===== config.mk =====
export PLATFORM = asap7
export DESIGN_NAME = fft_dout_serializer
export DESIGN_NICKNAME = d
export VERILOG_FILES = /design/src/rtl/fft_pkg.sv /design/src/rtl/fft_bitrev_index.sv /design/src/rtl/fft_dout_serializer.sv
export SDC_FILE = /design/constraint.sdc
export NUM_CORES = 1
export LEC_CHECK = 0
export ABC_AREA = 1
export BUFFER_PORTS_ARGS = -buffer_cell BUFx2_ASAP7_75t_R
export CAP_MARGIN = 20
export CORE_UTILIZATION = 59
export CORNER = WC
export DETAILED_ROUTE_END_ITERATION = 10
export PLACE_DENSITY = 0.89
export SLEW_MARGIN = 10
export SYNTH_ARGS = -nofsm -noshare
export SYNTH_HDL_FRONTEND = slang
export SYNTH_HIERARCHICAL = 1
export SYNTH_MINIMUM_KEEP_SIZE = 0
export SYNTH_SLANG_ARGS = --single-unit

===== constraint.sdc =====
# times in ps, capacitances in fF
create_clock -name clk -period 425 [get_ports clk]
set_input_delay 106.25 -clock clk [delete_from_list [all_inputs] [get_ports clk]]
set_output_delay 106.25 -clock clk [all_outputs]
set_load 3 [all_outputs]

===== src/rtl/fft_pkg.sv =====
// Shared FFT pipeline definitions: block-size helper, stream FSM states, bit-reverse helper.
package fft_pkg;

  typedef enum logic {
    IDLE   = 1'b0,
    STREAM = 1'b1
  } ser_state_t;

  function automatic int unsigned num_points(input int unsigned npoint);
    return 32'd1 << npoint;
  endfunction

  // Reverses the low 'bits' bits of value; higher bits of the result are zero.
  function automatic logic [31:0] bitrev(input logic [31:0] value, input int unsigned bits);
    logic [31:0] r;
    r = '0;
    for (int unsigned i = 0; i < 32; i++) begin
      if (i < bits) r[5'(bits - 1 - i)] = value[5'(i)];
    end
    return r;
  endfunction

endpackage


===== src/rtl/fft_bitrev_index.sv =====
// Combinational NPOINT-bit index bit-reversal used to restore natural bin order.
module fft_bitrev_index
  import fft_pkg::*;
#(
  parameter int unsigned NPOINT = 3
) (
  input  logic [NPOINT-1:0] idx_in,
  output logic [NPOINT-1:0] idx_out
);

  always_comb begin
    idx_out = NPOINT'(bitrev(32'(idx_in), NPOINT));
  end

endmodule


===== src/rtl/fft_dout_serializer.sv =====
// Parallel-to-serial output stage of the FFT pipeline (one complex sample per cycle).
// Define FFT_SER_BITREV_EN to emit bins in bit-reversed capture order (natural frequency order).
module fft_dout_serializer
  import fft_pkg::*;
#(
  parameter int unsigned WIDTH  = 16,
  parameter int unsigned NPOINT = 3
) (
  input  logic                         clk,
  input  logic                         rst_n,
  input  logic                         par_valid,
  output logic                         par_busy,
  input  logic [WIDTH*(2**NPOINT)-1:0] par_real,
  input  logic [WIDTH*(2**NPOINT)-1:0] par_imag,
  output logic                         ser_valid,
  input  logic                         ser_busy,
  output logic [WIDTH-1:0]             ser_real,
  output logic [WIDTH-1:0]             ser_imag,
  output logic [NPOINT-1:0]            ser_index,
  output logic                         ser_last
);

  localparam int unsigned       NUM      = num_points(NPOINT);
  localparam logic [NPOINT-1:0] CNT_LAST = NPOINT'(NUM - 1);

  ser_state_t state, state_nxt;
  logic [NPOINT-1:0]    cnt, cnt_nxt;
  logic [WIDTH*NUM-1:0] cap_real, cap_imag;
  logic [WIDTH*NUM-1:0] src_real, src_imag;
  logic [NPOINT-1:0]    sel_cnt, order_idx;
  logic [WIDTH-1:0]     sample_real, sample_imag;
  logic                 capture, load;
  logic                 busy_nxt, valid_nxt, last_nxt;
  logic [WIDTH-1:0]     real_nxt, imag_nxt;
  logic [NPOINT-1:0]    index_nxt;

`ifdef FFT_SER_BITREV_EN
  fft_bitrev_index #(.NPOINT(NPOINT)) u_bitrev (
    .idx_in  (sel_cnt),
    .idx_out (order_idx)
  );
`else
  assign order_idx = sel_cnt;
`endif

  // In IDLE the first sample is loaded on the capture edge, so read the live bus.
  always_comb begin
    sel_cnt  = (state == STREAM) ? cnt + 1'b1 : '0;
    src_real = (state == IDLE) ? par_real : cap_real;
    src_imag = (state == IDLE) ? par_imag : cap_imag;
  end

  always_comb begin
    sample_real = '0;
    sample_imag = '0;
    for (int unsigned k = 0; k < NUM; k++) begin
      if (order_idx == NPOINT'(k)) begin
        sample_real = src_real[k*WIDTH +: WIDTH];
        sample_imag = src_imag[k*WIDTH +: WIDTH];
      end
    end
  end

  always_comb begin
    state_nxt = state;
    cnt_nxt   = cnt;
    busy_nxt  = par_busy;
    valid_nxt = ser_valid;
    last_nxt  = ser_last;
    capture   = 1'b0;
    load      = 1'b0;
    case (state)
      IDLE: begin
        busy_nxt = 1'b0;
        if (par_valid && !par_busy) begin
          capture   = 1'b1;
          load      = 1'b1;
          busy_nxt  = 1'b1;
          valid_nxt = 1'b1;
          last_nxt  = 1'b0;
          cnt_nxt   = '0;
          state_nxt = STREAM;
        end
      end
      STREAM: begin
        if (ser_valid && !ser_busy) begin
          if (cnt == CNT_LAST) begin
            valid_nxt = 1'b0;
            last_nxt  = 1'b0;
            busy_nxt  = 1'b0;
            cnt_nxt   = '0;
            state_nxt = IDLE;
          end else begin
            load     = 1'b1;
            cnt_nxt  = cnt + 1'b1;
            last_nxt = (cnt_nxt == CNT_LAST);
          end
        end
      end
      default: state_nxt = IDLE;
    endcase
    real_nxt  = load ? sample_real : ser_real;
    imag_nxt  = load ? sample_imag : ser_imag;
    index_nxt = load ? order_idx : ser_index;
  end

  always_ff @(posedge clk or negedge rst_n) begin
    if (!rst_n) begin
      state     <= IDLE;
      cnt       <= '0;
      cap_real  <= '0;
      cap_imag  <= '0;
      par_busy  <= 1'b0;
      ser_valid <= 1'b0;
      ser_real  <= '0;
      ser_imag  <= '0;
      ser_index <= '0;
      ser_last  <= 1'b0;
    end else begin
      state     <= state_nxt;
      cnt       <= cnt_nxt;
      if (capture) begin
        cap_real <= par_real;
        cap_imag <= par_imag;
      end
      par_busy  <= busy_nxt;
      ser_valid <= valid_nxt;
      ser_real  <= real_nxt;
      ser_imag  <= imag_nxt;
      ser_index <= index_nxt;
      ser_last  <= last_nxt;
    end
  end

endmodule


==> summary.md, run 1 <==
| Metric | Value |
|---|---|
| Status | finished, violations left |
| Failing checks | setup timing |
| Number of distinct library cells after synthesis | 28 |
| Seq/Total Area, Yosys | 41.2% |
| Clk sinks | 298 |
| Final Max Slew Viols | 0 |
| Vias | 20,400 |
| TritonCTS clock tree | built |
| Cells after DPL | 2,656 |
| Detailed Route WL | 6830 µm |
| Core Rows | 79 |
| Synth area leaders | DFFASRHQNx1 (41%), NOR2x1 (12%), AO21x1 (11%) |
| M2 WL | 2260 µm |
| Die area | 555 µm² |
| M3 wire len | 2980 µm |
| M4 WL | 1290 µm |
| Largest net degree at the start of global routing | 72 |
| Post-detail-place hpwl | 5140 µm |
| Synth top area share | 41.2% |
| CTS Buffer Depth | 3 |
| Worst skew pair latency | 131 ps |
| Starting Density | 59.8% |
| P_leak | 3200 nW |
| Diodes inserted | 0 |
| Worst Hold Path EP | cap_imag[109] |
| Switching Fraction | 42.4% |
| Synth-to-Final Area Change | 18.1% |
| Final worst setup slack | -12.8 ps |
| Core ar. | 458 µm² |
| Pre-Repair DR Iteration Count | 4 |
| Tot GR Track Use | 14.3% |
| Int Pwr | 2.63 mW |
| Comb pwr share | 58.1% |
| Port buffer count | 297 |
| Root buf cell | BUFx8 |
| WP data arrival | 535 ps |
| Slew margin rel. | 41.5% |
| Total CTS buffers | 19 |
| Reg2reg start | state |
| Synthesized flop and latch total | 298 |
| Final period util | 103% |
| Flop2flop setup slack | -13 ps |
| Pre-CTS WS | -26.8 ps |
| Fin crit period | 438 ps |
| VDD IR-drop max | 0.00721 V |
| Sw Pwr | 1.93 mW |
| CTS clk-pin slew, worst paths | 25 ps |
| Total of max-cap violations | 0 |
| # fillers | 2,115 |
| Cell taking the most area after synthesis | DFFASRHQNx1 |
| F_max | 2280 MHz |
| CP max FO | 23 |
| Instance count of the mapped netlist | 1,940 |
| Mapped cell area | 274 µm² |
| Vias per cell | 7.52 |
| WS Path Type | flip-flop to flip-flop |
| RSZ-0062 raised after global routing | true |
| Hold path start | par_imag[109] |
| Clock share of power | 11.1% |
| Fin nets | 2,804 |
| Area of the multi-input gates | 142 µm² |
| Reg2reg end | ser_imag[15] |
| Congestion Overflow GR | 0 |
| Worst slew pin tran | 187 ps |
| Setup-failing EPs final | 28 |
| Sequential share of power | 30.8% |
| Number of synthesis warnings | 32 |
| Synthesized area per cell | 0.141 µm² |
| Global-route wire length before repair | 10,200 µm |
| Register area | 113 µm² |
| Initial DRC Count | 591 |
| Skew final | 15.6 ps |
| IO Count | 298 |
| Final hold vios | 0 |
| Vias in the first global route | 18,200 |
| Power Density | 14,100 nW/µm² |
| Die height | 23.6 µm |
| Setup crit end kind | flip-flop |
| Drt wl/cell | 2.52 µm |
| Setup_tns | -157 ps |
| Startpoint type of the worst setup path | flip-flop |
| Hold Crit Depth | 2 |
| H-tree Lvls | 1 |
| Total Power | 4.56 mW |
| Type of the tightest min-delay check | input pin to flip-flop |
| WP data required | 522 ps |
| Die Span X | 23.6 µm |
| Layout cell share with drive strength beyond 1 | 20.5% |
| DR top layer | M6 |
| Detailed-route DRC error count | 0 |
| Post-route ant nets | 0 |
| Reg2Reg Depth | 9 |
| GP Congestion | 0.598 |
| Non-filler cells, final | 2,713 |
layout by cell type, fill, tap and decap left out, types with 18 or more instances in the layout:
| cell type | instances |
|---|---|
| AOI21x1 | 32 |
| AOI22x1 | 32 |
| AO21x1 | 357 |
| BUFx12f | 18 |
| AND2x2 | 34 |
| TIEHIx1 | 298 |
| BUFx6f | 51 |
| NAND3x1 | 64 |
| NOR2x1 | 386 |
| NAND2x1 | 322 |
| NOR3x1 | 32 |
| BUFx2 | 317 |
| BUFx16f | 19 |
| DFFASRHQNx1 | 298 |
| BUFx3 | 25 |
| INVx1 | 40 |
| OAI21x1 | 165 |
power groups by stage:
stage / Combinational [mW] / Clock (mW) / Sequential, mW
2_1_floorplan: 2.18 / 0 / 1.39
3_3_place_gp: 2.41 / 0 / 1.41
3_5_place_dp: 2.45 / 0 / 1.42
4_1_cts: 2.52 / 0.507 / 1.40
5_1_grt: 2.77 / 0.528 / 1.42
6_report: 2.65 / 0.505 / 1.41
timing repair:
item,in CTS,in global routing
resized for setup,48,64
hold buffers,1,1
cloned,1,10
pin swaps,0,28
hold endpoints to repair,8,1
endpoints found under the setup margin,33,35
setup buffers,3,9
metrics by stage:
stage | area [µm²] | hold WS, ps | util, %
2_1_floorplan | 287 | 78.0 | -
3_3_place_gp | 310 | 84.0 | 67.5
3_5_place_dp | 310 | 87.2 | 67.5
4_1_cts | 319 | 3.97 | 69.6
5_1_grt | 324 | 0.545 | 70.7
6_report | 324 | 6.28 | 70.7
how the worst max path moves through the flow:
stage                start            to  slack [ps]
finish               state  ser_imag[15]         -13
floorplan           cnt[0]   ser_imag[0]          28
global placement     state  ser_real[12]         -20
detailed placement   state  ser_real[12]         -27
global route         state   ser_imag[2]         -20
CTS                  state   ser_real[3]          -8
metal layers:
metal  GRT usage (%)  vias to the layer above
M1                 -                     7267
M2              37.0                    11000
M3              25.5                     1950
M4              4.99                      228
M5              3.82                        2
M6                 0                        0
M7                 0                        -
sequential cells by signal, indices dropped and copies added, names as in the netlist:
register and flops:
cap_imag 128, state 1, ser_valid 1, ser_last 1, cap_real 128, ser_index 3, ser_imag 16, par_busy 1
ser_real 16, cnt 3
kinds of logic after synthesis:
kind of cell           after synthesis  share of synthesized area [%]
buffers and inverters              196                           7.03
flip-flops                         298                           41.2
other                                1                         0.0159
AO/OA/AOI/OAI                      587                           21.5
AND/OR/NAND/NOR                    858                           30.3
worst max-delay path, cell delays in order, from the launching register on:
cell and delay (ps):
DFFASRHQNx1 99, BUFx3 46, BUFx16f 41, BUFx12f 45, NAND2x1 22, OAI21x1 17
NAND2x1 24, NAND3x1 33, NOR3x1 36, AOI21x1 23
cells in the mapped netlist (all sizes together):
cell,n
NOR2,391
AO21,357
NAND2,328
DFFASRHQN,298
OAI21,165
BUF,150
NAND3,65
INV,46
AND2,34
NOR3,33
AOI21,32
AOI22,32
AND3,3
AND4,2
OR3,2
OA21,1
TIEHI,1
final cells by class:
cell class / count / area share (%)
tie: 298 / 4.02
tap: 158 / 1.42
timing repair buffer: 436 / 12.8
multi-input combinational: 1445 / 43.9
clock buffer: 27 / 2.13
clock inverter: 5 / 0.158
sequential: 298 / 34.9
inverter: 46 / 0.680
Power figures use the tool's default switching activity.
==> run 2: changes to the inputs <==
--- a/config.mk
+++ b/config.mk
@@ -8,10 +8,10 @@
 export ABC_AREA = 1
 export BUFFER_PORTS_ARGS = -buffer_cell BUFx2_ASAP7_75t_R
 export CAP_MARGIN = 20
-export CORE_UTILIZATION = 59
+export CORE_UTILIZATION = 63
 export CORNER = WC
 export DETAILED_ROUTE_END_ITERATION = 10
-export PLACE_DENSITY = 0.89
+export PLACE_DENSITY = 0.94
 export SLEW_MARGIN = 10
 export SYNTH_ARGS = -nofsm -noshare
 export SYNTH_HDL_FRONTEND = slang
==> constraint.sdc (replaced) <==
# times in ps, capacitances in fF
create_clock -name clk -period 560 [get_ports clk]
set_input_delay 140 -clock clk [delete_from_list [all_inputs] [get_ports clk]]
set_output_delay 140 -clock clk [all_outputs]
set_load 3 [all_outputs]
==> summary.md, run 2 (same netlist as run 1, synthesis figures left out) <==
| Metric | Value |
|---|---|
| F_max | 1910 MHz (was 2280 MHz) |
| Total of max-cap violations | 0 (unchanged) |
| DR top layer | M5 (was M6) |
| Global-route wire length before repair | 10,000 µm (was 10,200 µm) |
| CTS clk-pin slew, worst paths | 23 ps (was 25 ps) |
| Number of setup buffers added after CTS | 0 (was 3) |
| Failing checks | slew limit (was setup timing) |
| # fillers | 2,087 (was 2,115) |
| Sw Pwr | 1.42 mW (was 1.93 mW) |
| Setup_tns | 0 ps (was -157 ps) |
| GP Congestion | 0.612 (was 0.598) |
| IO Count | 298 (unchanged) |
| Die height | 22.9 µm (was 23.6 µm) |
| Crit path largest cell delay | 103 ps (was 99 ps) |
| VDD IR-drop max | 0.00583 V (was 0.00721 V) |
| Cells after DPL | 2,595 (was 2,656) |
| Post-route ant nets | 0 (unchanged) |
| Port buffer count | 297 (unchanged) |
| Startpoint type of the worst setup path | flip-flop (unchanged) |
| Int Pwr | 1.89 mW (was 2.63 mW) |
| Type of the tightest min-delay check | input pin to async pin (was input pin to flip-flop) |
| Design area | 313 µm² (was 324 µm²) |
| TritonCTS clock tree | built (unchanged) |
| Switching Fraction | 42.8% (was 42.4%) |
| Hold Buf Count CTS | 0 (was 1) |
| Root buf cell | BUFx4 (was BUFx8) |
| Placed cell area | 303 µm² (was 310 µm²) |
| Vias in the first global route | 18,300 (was 18,200) |
| Comb pwr share | 55.0% (was 58.1%) |
| Total Power | 3.32 mW (was 4.56 mW) |
| Worst slew pin tran | 324 ps (was 187 ps) |
| Power Density | 10,600 nW/µm² (was 14,100 nW/µm²) |
| P_leak | 2800 nW (was 3200 nW) |
| Detailed-route DRC error count | 0 (unchanged) |
| M4 WL | 1270 µm (was 1290 µm) |
| Fin crit period | 525 ps (was 438 ps) |
| Slew margin rel. | -1.23% (was 41.5%) |
| Total CTS buffers | 39 (was 19) |
| Slowest CP cell | DFFASRHQNx1 (unchanged) |
| Final Max Slew Viols | 23 (was 0) |
| Die area | 523 µm² (was 555 µm²) |
| H-tree Lvls | 2 (was 1) |
| Vias per cell | 7.65 (was 7.52) |
| Core ar. | 427 µm² (was 458 µm²) |
| Initial DRC Count | 622 (was 591) |
| Post-detail-place hpwl | 4920 µm (was 5140 µm) |
| Skew final | 12.0 ps (was 15.6 ps) |
| Diodes inserted | 0 (unchanged) |
| Final period util | 93.7% (was 103%) |
| Synth-to-Final Area Change | 14.0% (was 18.1%) |
| Clock share of power | 12.6% (was 11.1%) |
| WP data arrival | 633 ps (was 535 ps) |
| Sequential share of power | 32.4% (was 30.8%) |
| Core Rows | 76 (was 79) |
| Non-filler cells, final | 2,661 (was 2,713) |
| Flop2flop setup slack | 35 ps (was -13 ps) |
| Largest net degree at the start of global routing | 97 (was 72) |
| Pre-Repair DR Iteration Count | 4 (unchanged) |
| Vias | 20,300 (was 20,400) |
| Fin nets | 2,745 (was 2,804) |
| RSZ-0062 raised after global routing | false (was true) |
| Cell Chain, Critical Path | BUFx6f -> BUFx6f -> BUFx5 -> NAND2x1 -> OAI21x1 -> NAND2x1 -> NAND3x1 -> NOR3x1 -> AOI21x1 (was BUFx3 -> BUFx16f -> BUFx12f -> NAND2x1 -> OAI21x1 -> NAND2x1 -> NAND3x1 -> NOR3x1 -> AOI21x1) |
| Setup-failing EPs final | 0 (was 28) |
| Regs by FF count | cap_imag (128), cap_real (128) (unchanged) |
| Final hold vios | 0 (unchanged) |
| CTS Buffer Depth | 3 (unchanged) |
| CP max FO | 29 (was 23) |
| Congestion Overflow GR | 0 (unchanged) |
| Starting Density | 64.3% (was 59.8%) |
| Die Span X | 22.9 µm (was 23.6 µm) |
| WP data required | 669 ps (was 522 ps) |
| Worst skew pair latency | 146 ps (was 131 ps) |
| Tot GR Track Use | 15.0% (was 14.3%) |
| M3 wire len | 2840 µm (was 2980 µm) |
| Setup crit end kind | flip-flop (unchanged) |
| Status | finished, violations left (unchanged) |
| Drt wl/cell | 2.47 µm (was 2.52 µm) |
| Layout cell share with drive strength beyond 1 | 18.9% (was 20.5%) |
| Most frequent cells in the layout | NOR2x1 (386), AO21x1 (357), BUFx2 (328) (was NOR2x1 (386), AO21x1 (357), NAND2x1 (322)) |
| WS Path Type | flip-flop to flip-flop (unchanged) |
| Clk sinks | 298 (unchanged) |
| Detailed Route WL | 6560 µm (was 6830 µm) |
| M2 WL | 2160 µm (was 2260 µm) |
| CTS resizes | 0 (was 48) |
| Most common cell after layout, fill and taps aside | NOR2x1 (unchanged) |
[run 2: cell count changes in the layout (fill, tap and decap cells not counted), moves of 2 or more]
cell	before	now
BUFx6f	51	30
NAND2x1	322	324
BUFx4	1	5
BUFx16f	19	0
BUFx3	25	6
BUFx10	7	1
BUFx12f	18	0
BUFx2	317	328
INVx3	4	2
BUFx8	8	44
BUFx4f	11	0
NAND2x2	6	4
BUFx5	6	8
INVx8	2	0
[run 2: worst paths after layout]
check | startpoint | to | depth (start not counted)
setup / recovery | state | ser_real[9] | 9
min in group clk | par_real[60] | cap_real[60] | 2
setup reg to reg | state | ser_real[9] | 9
hold reg to reg | ser_index[2] | ser_index[2] | 1
hold / removal | rst_n | cap_imag[4] | 2
max in group asynchronous | rst_n | cap_real[28] | 3
[run 2: per-stage QoR]
| step | hold slack, ps | worst slack [ps] | util [%] |
|---|---|---|---|
| after floorplan | 79.7 | 163 | - |
| after global placement | 84.0 | 68.6 | 71.1 |
| after detailed placement | 84.0 | 57.9 | 71.1 |
| after CTS | 13.1 | 52.2 | 73.3 |
| after global routing | 12.4 | 25.3 | 73.3 |
| final | 22.3 | 35.3 | 73.3 |
[run 2: worst max-delay path, delay by kind of cell (launching register included)]
family	cells	cell delay [ps]
compound gates	2	38
flops	1	103
buf+inv	3	207
simple gates	4	115
[run 2: final cells by class]
type / count / area [µm²] / area share, %
multi-input cells: 1445 / 142 / 45.4
tie cells: 298 / 13.0 / 4.17
inverters: 46 / 2.19 / 0.699
clock buffers: 65 / 9.40 / 3.01
flip-flops and latches: 298 / 113 / 36.1
repair buffers: 357 / 28.8 / 9.19
well taps: 152 / 4.43 / 1.42
[run 2: power by group through the flow]
stage | registers, mW | clock network (mW) | logic, mW
after global routing | 1.09 | 0.437 | 1.91
after detailed placement | 1.08 | 0 | 1.80
after floorplan | 1.05 | 0 | 1.65
after global placement | 1.07 | 0 | 1.77
final | 1.07 | 0.419 | 1.82
after CTS | 1.07 | 0.419 | 1.81
[run 2: layer usage]
layer / track usage (%) / vias to the layer above
M1: - / 7161
M2: 38.1 / 10900
M3: 26.2 / 2005
M4: 6.31 / 256
M5: 4.05 / 0
M6: 0 / 0
M7: 0 / -
==> run 3: changes to the inputs <==
--- a/config.mk
+++ b/config.mk
@@ -8,10 +8,10 @@
 export ABC_AREA = 1
 export BUFFER_PORTS_ARGS = -buffer_cell BUFx2_ASAP7_75t_R
 export CAP_MARGIN = 20
-export CORE_UTILIZATION = 63
+export CORE_UTILIZATION = 28
 export CORNER = WC
 export DETAILED_ROUTE_END_ITERATION = 10
-export PLACE_DENSITY = 0.94
+export PLACE_DENSITY = 0.53
 export SLEW_MARGIN = 10
 export SYNTH_ARGS = -nofsm -noshare
 export SYNTH_HDL_FRONTEND = slang
==> constraint.sdc (replaced) <==
# times in ps, capacitances in fF
create_clock -name clk -period 650 [get_ports clk]
set_input_delay 162.5 -clock clk [delete_from_list [all_inputs] [get_ports clk]]
set_output_delay 162.5 -clock clk [all_outputs]
set_load 3 [all_outputs]
==> summary.md, run 3 (same netlist as run 1, synthesis figures left out) <==
| Metric | Value |
|---|---|
| Status | completed (was finished, violations left) |
| Slew margin rel. | 22.2% (was -1.23%) |
| Regs by FF count | cap_imag (128), cap_real (128) (unchanged) |
| VDD IR-drop max | 0.00246 V (was 0.00583 V) |
| Post-route ant nets | 0 (unchanged) |
| Placed cell area | 307 µm² (was 303 µm²) |
| Layout cell share with drive strength beyond 1 | 17.9% (was 18.9%) |
| Comb pwr share | 55.0% (about the same) |
| Final worst setup slack | 83.5 ps (was 35.3 ps) |
| Power Density | 9060 nW/µm² (was 10,600 nW/µm²) |
| Die height | 33.3 µm (was 22.9 µm) |
| Final hold vios | 0 (unchanged) |
| WP buf/inv | 2 (was 3) |
| Worst skew pair latency | 137 ps (was 146 ps) |
| Number of setup buffers added after CTS | 0 (unchanged) |
| Setup crit end kind | flip-flop (unchanged) |
| Fin crit period | 566 ps (was 525 ps) |
| Sequential share of power | 32.2% (was 32.4%) |
| Total CTS buffers | 21 (was 39) |
| Most common cell after layout, fill and taps aside | NOR2x1 (unchanged) |
| Vias | 19,400 (was 20,300) |
| CP max FO | 64 (was 29) |
| CTS Buffer Depth | 3 (unchanged) |
| CP delay by family, top | buffers and inverters (unchanged) |
| Detailed Route WL | 7610 µm (was 6560 µm) |
| Final period util | 87.1% (was 93.7%) |
| Slowest CP cell | DFFASRHQNx1 (unchanged) |
| TritonCTS clock tree | built (unchanged) |
| Diodes inserted | 0 (unchanged) |
| Die Span X | 33.3 µm (was 22.9 µm) |
| Port buffer count | 297 (unchanged) |
| Pre-CTS WS | 93.6 ps (was 57.9 ps) |
| Vias per cell | 7.03 (was 7.65) |
| Core Rows | 115 (was 76) |
| RSZ-0062 raised after global routing | false (unchanged) |
| Design area | 315 µm² (was 313 µm²) |
| Hold Buf Count CTS | 0 (unchanged) |
| Synth-to-Final Area Change | 14.9% (was 14.0%) |
| Largest net degree at the start of global routing | 71 (was 97) |
| Skew final | 16.1 ps (was 12.0 ps) |
| Worst slew pin tran | 249 ps (was 324 ps) |
| Global-route wire length before repair | 11,100 µm (was 10,000 µm) |
| Startpoint type of the worst setup path | flip-flop (unchanged) |
| Total of max-cap violations | 0 (unchanged) |
| Sw Pwr | 1.24 mW (was 1.42 mW) |
| Pre-Repair DR Iteration Count | 4 (unchanged) |
| Core ar. | 971 µm² (was 427 µm²) |
| WP data arrival | 668 ps (was 633 ps) |
| Setup-failing EPs final | 0 (unchanged) |
| WS Path Type | flip-flop to flip-flop (unchanged) |
| Vias in the first global route | 17,400 (was 18,300) |
| Fin nets | 2,725 (was 2,745) |
| P_leak | 2770 nW (was 2800 nW) |
| CTS clk-pin slew, worst paths | 23 ps (about the same) |
| Most frequent cells in the layout | NOR2x1 (386), AO21x1 (357), NAND2x1 (324) (was NOR2x1 (386), AO21x1 (357), BUFx2 (328)) |
| Clock share of power | 12.8% (was 12.6%) |
| Detailed-route DRC error count | 0 (unchanged) |
| Worst path most repeated cell | NAND2x1 |
| Die area | 1110 µm² (was 523 µm²) |
| H-tree Lvls | 1 (was 2) |
| WP data required | 751 ps (was 669 ps) |
| F_max | 1770 MHz (was 1910 MHz) |
| Switching Fraction | 43.3% (was 42.8%) |
| Cell Chain, Critical Path | BUFx3 -> BUFx6f -> NAND2x1 -> OAI21x1 -> NAND2x1 -> NAND3x1 -> NOR3x1 -> AOI21x1 (was BUFx6f -> BUFx6f -> BUFx5 -> NAND2x1 -> OAI21x1 -> NAND2x1 -> NAND3x1 -> NOR3x1 -> AOI21x1) |
| GP Congestion | 0.571 (was 0.612) |
| Root buf cell | BUFx8 (was BUFx4) |
| Congestion Overflow GR | 0 (unchanged) |
| Setup_tns | 0 ps (unchanged) |
| Int Pwr | 1.62 mW (was 1.89 mW) |
| Starting Density | 28.3% (was 64.3%) |
| Post-detail-place hpwl | 5740 µm (was 4920 µm) |
| CTS resizes | 0 (unchanged) |
| Final Max Slew Viols | 0 (was 23) |
| Total Power | 2.86 mW (was 3.32 mW) |
| Type of the tightest min-delay check | input pin to async pin (unchanged) |
| Clk sinks | 298 (unchanged) |
| Drt wl/cell | 2.75 µm (was 2.47 µm) |
| IO Count | 298 (unchanged) |
| Tot GR Track Use | 8.04% (was 15.0%) |
| Crit path largest cell delay | 125 ps (was 103 ps) |
| Initial DRC Count | 518 (was 622) |
## run 3: changes by cell type in the layout (fill, tap and decap cells not counted), sizes merged
cell	change
BUF	-37
INV	+7
CKINVDC	+1
## run 3: final timing paths
| path | cells past startpoint | start | to | slack [ps] |
|---|---|---|---|---|
| max | 8 | state | ser_imag[7] | 84 |
| min | 1 | rst_n | cap_imag[23] | 41 |
| max reg2reg | 8 | state | ser_imag[7] | 84 |
| min reg2reg | 1 | ser_index[1] | ser_index[1] | 84 |
| max in group asynchronous | 2 | rst_n | cap_imag[64] | 413 |
| min in group clk | 2 | par_imag[84] | cap_imag[84] | 59 |
## run 3: area by class of cell
class                   instances  area, µm²
well taps                     288       8.40
repair buffers                355       27.9
clock buffers                  30       7.55
clock inverters                 8       1.06
inverters                      46       2.19
tie cells                     298       13.0
multi-input cells            1445        142
flip-flops and latches        298        113
fillers                      4583        656
## run 3: power groups by stage
stage | Combinational [mW] | Clock, mW | Sequential, mW
4_1_cts | 1.58 | 0.375 | 0.920
3_5_place_dp | 1.57 | 0 | 0.927
2_1_floorplan | 1.42 | 0 | 0.906
5_1_grt | 1.66 | 0.388 | 0.933
3_3_place_gp | 1.56 | 0 | 0.923
6_report | 1.57 | 0.366 | 0.920
## run 3: routing by layer
metal	wire length (µm)	GRT usage, %	part of all wire [%]	vias to the layer above
M2	3310	20.8	43	11000
M4	728	2.85	9.6	235
M5	432	2.80	5.7	4
M6	2	0	0.026	2
M1	-	-	-	7112
M3	3140	13.5	41	1058
M7	4	0	0.053	-
## run 3: stage by stage
step           instances  hold slack [ps]  utilization [%]
2_1_floorplan       2237             79.7                -
3_3_place_gp        2730             84.2             31.6
3_5_place_dp        2730             84.3             31.6
4_1_cts             2768             43.7             32.5
5_1_grt             2768             31.9             32.5
6_report            2768             41.1             32.5
